File: config.mk
export PLATFORM = ihp-sg13g2
export DESIGN_NAME = bin2bcd_seq
export DESIGN_NICKNAME = d
export VERILOG_FILES = /design/src/rtl/bcd_pkg.sv /design/src/rtl/bcd_dabble_digit.sv /design/src/rtl/bin2bcd_seq.sv
export SDC_FILE = /design/constraint.sdc
export NUM_CORES = 1
export LEC_CHECK = 0
export BUFFER_PORTS_ARGS = -buffer_cell sg13g2_buf_2
export CAP_MARGIN = 25
export CORE_MARGIN = 20
export CORE_UTILIZATION = 50
export DETAILED_ROUTE_END_ITERATION = 16
export PLACE_DENSITY_LB_ADDON = 0.2
export SETUP_SLACK_MARGIN = 0.02
export SLEW_MARGIN = 5
export SYNTH_ARGS = -nofsm -noshare
export SYNTH_HDL_FRONTEND = slang
export SYNTH_SLANG_ARGS = --single-unit
File: constraint.sdc
create_clock -name clk -period 2.97 [get_ports clk]
set_clock_uncertainty 0.15 [all_clocks]
set_input_delay 0.4455 -clock clk [delete_from_list [all_inputs] [get_ports clk]]
set_output_delay 0.4455 -clock clk [all_outputs]
set_load 0.03 [all_outputs]
File: src/rtl/bcd_pkg.sv
// Shared BCD definitions: converter FSM states, digit width and counter sizing.
// Also imported by the adder-side modules of the BCD arithmetic chain.
package bcd_pkg;

    typedef enum logic [1:0] {
        IDLE  = 2'd0,
        SHIFT = 2'd1,
        DONE  = 2'd2
    } bcd_state_t;

    localparam int BCD_DIGIT_W = 4;

    // Bits needed to hold a shift count running from bin_w down to 0.
    function automatic int cnt_width(input int bin_w);
        return (bin_w < 1) ? 1 : $clog2(bin_w + 1);
    endfunction

endpackage

File: src/rtl/bcd_dabble_digit.sv
// One digit of the shift-add-3 correction: a digit of 5 or more gets +3
// so that the following left shift carries correctly into the next digit.
module bcd_dabble_digit
    import bcd_pkg::*;
(
    input  logic [BCD_DIGIT_W-1:0] din,
    output logic [BCD_DIGIT_W-1:0] dout
);

    // Pre-shift correction, 4-bit wrap is intended (inputs are 0..9).
    always_comb begin
        dout = din;
        if (din >= BCD_DIGIT_W'(5)) begin
            dout = din + BCD_DIGIT_W'(3);
        end
    end

endmodule

File: src/rtl/bin2bcd_seq.sv
// Sequential binary-to-packed-BCD converter (double dabble), one bit per clock.
// Digits beyond DIGITS are dropped; any bit carried out of the top digit sets
// a sticky overflow, so bcd_out is the value mod 10^DIGITS.
// The result is copied into dedicated output registers on the last shift,
// so bcd_out/overflow do not churn while a conversion is running.
module bin2bcd_seq
    import bcd_pkg::*;
#(
    parameter int BIN_W  = 32,
    parameter int DIGITS = 10
) (
    input  logic                          clk,
    input  logic                          areset,
    input  logic                          in_valid,
    output logic                          in_ready,
    input  logic [BIN_W-1:0]              bin_in,
    output logic                          out_valid,
    input  logic                          out_ready,
    output logic [BCD_DIGIT_W*DIGITS-1:0] bcd_out,
    output logic                          overflow
);

    localparam int CNT_W = cnt_width(BIN_W);
    localparam int BCD_W = BCD_DIGIT_W * DIGITS;

    bcd_state_t        state;
    bcd_state_t        state_nxt;
    logic [BIN_W-1:0]  bin_q;
    logic [BCD_W-1:0]  bcd_q;
    logic              ovf_q;
    logic [CNT_W-1:0]  cnt_q;
    logic [BCD_W-1:0]  bcd_res_q;
    logic              ovf_res_q;

    logic [BCD_W-1:0]  bcd_adj;
    logic [BCD_W-1:0]  bcd_shift;
    logic              ovf_bit;
    logic              accept;
    logic              last_shift;

    assign accept     = (state == IDLE) && in_valid;
    assign last_shift = (state == SHIFT) && (cnt_q == CNT_W'(1));

    genvar g;
    generate
        for (g = 0; g < DIGITS; g++) begin : g_digit
            bcd_dabble_digit u_digit (
                .din  (bcd_q[g*BCD_DIGIT_W +: BCD_DIGIT_W]),
                .dout (bcd_adj[g*BCD_DIGIT_W +: BCD_DIGIT_W])
            );
        end
    endgenerate

    // {corrected BCD, binary} shifted left by one; the top BCD bit falls out.
    assign bcd_shift = {bcd_adj[BCD_W-2:0], bin_q[BIN_W-1]};
    assign ovf_bit   = bcd_adj[BCD_W-1];

    // State register.
    always_ff @(posedge clk or posedge areset) begin
        if (areset) begin
            state <= IDLE;
        end else begin
            state <= state_nxt;
        end
    end

    // Next-state decode.
    always_comb begin
        state_nxt = state;
        case (state)
            IDLE:    if (in_valid)   state_nxt = SHIFT;
            SHIFT:   if (last_shift) state_nxt = DONE;
            DONE:    if (out_ready)  state_nxt = IDLE;
            default: state_nxt = IDLE;
        endcase
    end

    // Load, shift-add-3 iteration, sticky overflow and result capture.
    always_ff @(posedge clk or posedge areset) begin
        if (areset) begin
            bin_q     <= '0;
            bcd_q     <= '0;
            ovf_q     <= 1'b0;
            cnt_q     <= '0;
            bcd_res_q <= '0;
            ovf_res_q <= 1'b0;
        end else if (accept) begin
            bin_q <= bin_in;
            bcd_q <= '0;
            ovf_q <= 1'b0;
            cnt_q <= CNT_W'(BIN_W);
        end else if (state == SHIFT) begin
            bin_q <= bin_q << 1;
            bcd_q <= bcd_shift;
            ovf_q <= ovf_q | ovf_bit;
            cnt_q <= cnt_q - CNT_W'(1);
            if (last_shift) begin
                bcd_res_q <= bcd_shift;
                ovf_res_q <= ovf_q | ovf_bit;
            end
        end
    end

    assign in_ready  = (state == IDLE);
    assign out_valid = (state == DONE);
    assign bcd_out   = bcd_res_q;
    assign overflow  = ovf_res_q;

endmodule

Word-level counts from Yosys, hierarchy flattened
Index checks and enable logic that the tools add are counted.
W data, S select, Z words.

word-level totals
  output and inout bits = 43
  word-level logic and storage cells = 64
  register bits = 122
  input port bits = 36

cells by class
  add/sub/neg operators = 11
  bitwise logic cells = 2
  magnitude comparators = 10
  reductions and logical operators = 6
  equal/unequal tests = 6
  muxes and demuxes = 22

operators by type and width
  operator               count
  $mux W40               2
  $mux W32               2
  $add A4 B2 Y4 const B  10
  $ge A4 B3 Y1 const B   10
  $mux W4                10
  $mux W6                2
  $eq A6 B1 Y1 const B   1
  $mux W2                3
  $pmux W2 S3            1
  $reduce_and A3 Y1      2
  $sub A6 B1 Y6 const B  1
  $ne A2 B2 Y1 const B   2
  $eq A2 B1 Y1 const B   1
  $eq A2 B2 Y1 const B   1
  $logic_and A1 B1 Y1    2
  $logic_not A2 Y1       1
  $mux W1                2
  $ne A2 B1 Y1 const B   1
  $reduce_bool A2 Y1     1
  $not A1 Y1             1
  $or A1 B1 Y1           1

Depth between registers and ports, before layout
  depth in word-level cells = 5
  depth in mapped cells = 7
  depth with buffers taken out = 4

By module
From an unflattened synthesis, not the netlist that was laid out.

second synthesis, totals
  cells, all modules = 594
  area total of the unflattened synthesis = 10456.7 µm²

modules (own cells, without submodules)
  module            instances  cells each  area an instance (µm²)  sequential area each (µm²)
  bin2bcd_seq       1          464         9023.7                  5976.6
  bcd_dabble_digit  10         13          143.3                   0.0

Worst setup path before layout
OpenSTA, ideal clock, no wires.

  path type = register to register
  from = register state[0]
  to = register bin_q[10]
  required time = 2.692 ns
  data arrival time = 0.920 ns
  library setup time = 0.128 ns
  period minus slack after synthesis = 1.198 ns
  path buffers = 2
  stages on the path, launching flop included = 7
  path slack = 1.772 ns
  path through = dfrbpq_1 -> nor2_1 -> and2_1 -> buf_1 -> buf_2 -> a22oi_1 -> o21ai_1

between the ends
  cells in the longest elaborated chain, start to end = 3
  elaborated cells between the ends (all ways) = 5
  those cells by class = 1 x eq/ne; 1 x mux; 3 x reduce/logical

ends and longest elaborated chain
  what                                                   RTL line           RTL
  from (decl)                                            bin2bcd_seq.sv:26  bcd_state_t state;
  from (signal assigned)                                 bin2bcd_seq.sv:63  state <= state_nxt;
  $logic_not A2 Y1 *                                     n/a
  named net in_ready                                     bin2bcd_seq.sv:15  output logic in_ready,
  $logic_and A1 B1 Y1 *                                  bin2bcd_seq.sv:41  assign accept = (state == IDLE) && in_valid;
  $mux W32 / $reduce_bool A2 Y1 (equally long branches)  n/a
  to (signal assigned)                                   bin2bcd_seq.sv:88  bin_q <= bin_in;
  to (signal assigned)                                   bin2bcd_seq.sv:93  bin_q <= bin_q << 1;
  to (decl)                                              bin2bcd_seq.sv:28  logic [BIN_W-1:0] bin_q;

The timed path passes the listed nets; every way through them passes the cells marked *.
A chain may end at the register's enable or synchronous reset.

Worst setup path in the final report
  from = register state[1]
  to = register bcd_q[23]

between the ends
  cells in the longest elaborated chain, start to end = 3
  elaborated cells between the ends (all ways) = 5
  those cells by class = 1 x eq/ne; 1 x mux; 3 x reduce/logical

ends and longest elaborated chain
  what                                                   RTL line           RTL
  $logic_not A2 Y1                                       bin2bcd_seq.sv:41
  $logic_and A1 B1 Y1                                    bin2bcd_seq.sv:41
  $mux W40 / $reduce_bool A2 Y1 (equally long branches)  n/a
  to (signal assigned)                                   bin2bcd_seq.sv:94  bcd_q <= bcd_shift;
  to (decl)                                              bin2bcd_seq.sv:29  logic [BCD_W-1:0] bcd_q;

Several ways; a longest one is shown, not always the timed one.

==> metrics <==
Core ar. approximately 0.020 mm²; Worst Min Path Start bin_in[0]; Crit Path Category register to register; worst slack after detailed placement about 1.3 ns; Antenna Cells 0; cts bufs inserted just under 50; Synth top area share 58.5%; maximum single-stage delay on the critical path about 0.21 ns; hold worst-path end bin_q[0]$_DFFE_PP0P_; worst reg2reg endpoint bcd_q[23]$_DFFE_PP0P_; antenna-violating nets left 0; cell taking the most area after synthesis sg13g2_dfrbpq_1; sum of overflow across all layers after global routing 0; warnings from Yosys 1; number of gates resized after cts 0; count of routing violations after the opening detailed-route iteration around 200; floorplan die width between 150 and 200 µm; failing checks fanout limit; routed wl Metal3 8.62 mm; hold slack 0.127 ns; worst max-slew margin expressed relative to the limit roughly 86%; I/O pin cnt between 70 and 80; type of element capturing the critical path register; critical-path cell with the highest stage delay sg13g2_dfrbpq_1; CTS clk-pin slew, worst paths around 0.020 ns; outcome complete, but fails checks; DRC viols 0; main area contributors after synthesis sg13g2_dfrbpq_1 (59%), sg13g2_o21ai_1 (13%), sg13g2_nand2_1 (5.5%); Metal2 wire length 9.69 mm; part of the Yosys area used for sequential elements between 50% and 60%; die area between 0.03 and 0.04 mm²; clock network fraction of design power 31.2%; hpwl dp ~14 mm; post-DR wirelength/cell 25.7 µm; area delta synth->final 20.7%; Final Setup Violations 0; post-layout instance area 0.0123 mm²; required time of the critical path 3.06 ns; average cell area after synthesis about 17 µm²; worst hold path class input port to register; area after detailed placement about 0.011 mm²; post-synthesis net count about 630; starting utilization of the core area 51.2%; CP Max Fanout 8; Global Route Usage Sum under 10%; number of max-fanout violations in the final report 1; Post-CTS Hold Fix Bufs 0; final layout net count 760; root buffer cell sg13g2_buf_8; reg2reg start state[1]$_DFFE_PP0P_; Metal4 routed wirelength roughly 400 µm; part of the power in registers 48.4%; Maximum Capacitance Violations 0; setup repair bufs after CTS 0; Total Power Consumption between 7 and 8 mW; Worst Max-Slew Pin Slew 0.362 ns; switching pwr about 1.9 mW; post-synthesis instance area 0.0102 mm²; unrepaired setup endpoints after global routing no; wire length of the first global-routing pass 29.6 mm; number of cells on the worst hold path 3; layout cell share with drive strength beyond 1 approximately 18%; vias ~4,600; via/cell ratio around 6.3; final critical delay including setup and external delays 1.64 ns; CTS tree built; gp weighted congestion 0.535; cells along the critical path nand2b_1, buf_1, buf_1, buf_1, buf_1, nor3_1, o21ai_1, o21ai_1; FF+latch count, synth approximately 120; floorplan die height 183 µm; WP data arrival about 1.7 ns; number of standard cells in the final layout excluding fillers between 700 and 800; Clock H-tree levels 5; Worst setup SP type register; crit share post-route between 50% and 60%; number of clock sinks seen by CTS ~120; number of cells on the worst reg-to-reg path 8; switching power share of the total 26.6%; Power per Cell Area ~580 mW/mm²; count of port buffers added during placement just under 80; Placed Cells about 670; clock insertion delay at the later pin of the skew report approximately 0.36 ns; FILL cells around 1,000; setup slack of the worst register-to-register path between 1 and 1.5 ns; cell internal power dissipation roughly 5.3 mW; count of different cell masters after synthesis 25; proportion of power drawn by combinational gates 20.4%; static leakage power approximately 570 nW; Slew Viols, Final 0; final critical-path setup slack 1.33 ns; final count of hold timing violations 0; maximum resistive drop on vdd roughly 6800 µV; tap cell count 0; critical path's most frequent cell sg13g2_buf_1; final sum of negative setup slack 0 ns; antenna violations before repair 0; Core Util, Final 61.8%; number of optimization iterations in the first detailed-route pass 4; buffer levels on the longest clock path 3; most common cell after layout, fill and taps aside sg13g2_o21ai_1; top library cells by usage in the layout, fill and taps aside sg13g2_o21ai_1 (145), sg13g2_dfrbpq_1 (122), sg13g2_buf_2 (79); total routed wirelength 18.7 mm; Post-Syn Instances 598; via count of the first global-routing pass ~4,700; fmax between 0.6 and 0.7 GHz; count of standard-cell rows 37; pin count of the biggest net entering global routing 17
kinds of logic (layout without fill, tap and decap cells):
| logic type | after synthesis | in the layout | synth area share (%) |
|---|---|---|---|
| compound gates | 209 | 209 | 19.3 |
| xor+xnor | 11 | 11 | 1.56 |
| buf+inv | 95 | 225 | 7.23 |
| flops | 122 | 122 | 58.5 |
| mux | 10 | 10 | 1.78 |
| simple gates | 151 | 151 | 11.6 |
worst max-delay path: cells and delay by family, from the launching register on:
| family | cells | cell delay, ns |
|---|---|---|
| buffers and inverters | 4 | 0.79 |
| and+or+nand+nor | 2 | 0.21 |
| DFF | 1 | 0.21 |
| AOI/OAI and AO/OA | 2 | 0.16 |
worst max-delay path by stage:
stage / start / endpoint / slack (ns) / depth (start not counted)
floorplan: areset / bcd_out[0]$_DFFE_PP0P_ / 0.08 / 1
global placement: in_valid / bcd_q[23]$_DFFE_PP0P_ / 1.36 / 6
detailed placement: in_valid / bcd_q[23]$_DFFE_PP0P_ / 1.27 / 6
CTS: cnt_q[3]$_DFFE_PP0P_ / bcd_out[18]$_DFFE_PP0P_ / 1.35 / 7
global route: state[1]$_DFFE_PP0P_ / bcd_q[27]$_DFFE_PP0P_ / 1.22 / 8
finish: state[1]$_DFFE_PP0P_ / bcd_q[23]$_DFFE_PP0P_ / 1.33 / 8
metal layers:
layer / global-route usage, % / share of wire [%] / vias to the layer above
Metal4: 0 / 2.2 / 0
Metal3: 12.3 / 46 / 87
Metal5: 0 / 0 / -
Metal1: - / - / 2379
Metal2: 18.7 / 52 / 2090
layout make-up:
cell class / instances / area (µm²) / share of cell area, %
clock buffers: 49 / 1500 / 12.2
clock inverters: 6 / 32.7 / 0.265
inverters: 35 / 191 / 1.55
multi-input cells: 381 / 3500 / 28.4
flip-flops and latches: 122 / 5980 / 48.5
repair buffers: 135 / 1120 / 9.11
registers in the layout, summed over array words and instances, names as in the netlist:
register and cells:
bcd_out 40, bin_q 32, bcd_q 40, cnt_q 6
state 2, overflow 1, ovf_q 1
Yosys cell counts:
library cell / instances
sg13g2_xor2_1: 10
sg13g2_a21o_1: 1
sg13g2_nor2b_2: 1
sg13g2_nand3_1: 6
sg13g2_nor3_1: 11
sg13g2_nand2b_1: 3
sg13g2_mux2_1: 10
sg13g2_nand4_1: 1
sg13g2_xnor2_1: 1
sg13g2_dfrbpq_1: 122
sg13g2_nor3_2: 1
sg13g2_buf_8: 2
sg13g2_nand3b_1: 1
sg13g2_and2_1: 1
sg13g2_buf_2: 12
sg13g2_inv_1: 35
sg13g2_buf_1: 38
sg13g2_a22oi_1: 41
sg13g2_buf_4: 8
sg13g2_or2_1: 10
sg13g2_and3_1: 1
sg13g2_nand2_1: 78
sg13g2_nor2_1: 37
sg13g2_o21ai_1: 145
sg13g2_a21oi_1: 22
power groups by stage:
| stage | sequential (mW) | combinational, mW | clock, mW |
|---|---|---|---|
| floorplan | 3.43 | 1.11 | 0 |
| global placement | 3.45 | 1.40 | 0 |
| detailed placement | 3.47 | 1.46 | 0 |
| CTS | 3.46 | 1.47 | 2.25 |
| global route | 3.52 | 1.63 | 2.34 |
| finish | 3.46 | 1.46 | 2.23 |
(Power assumes the default switching activity.)
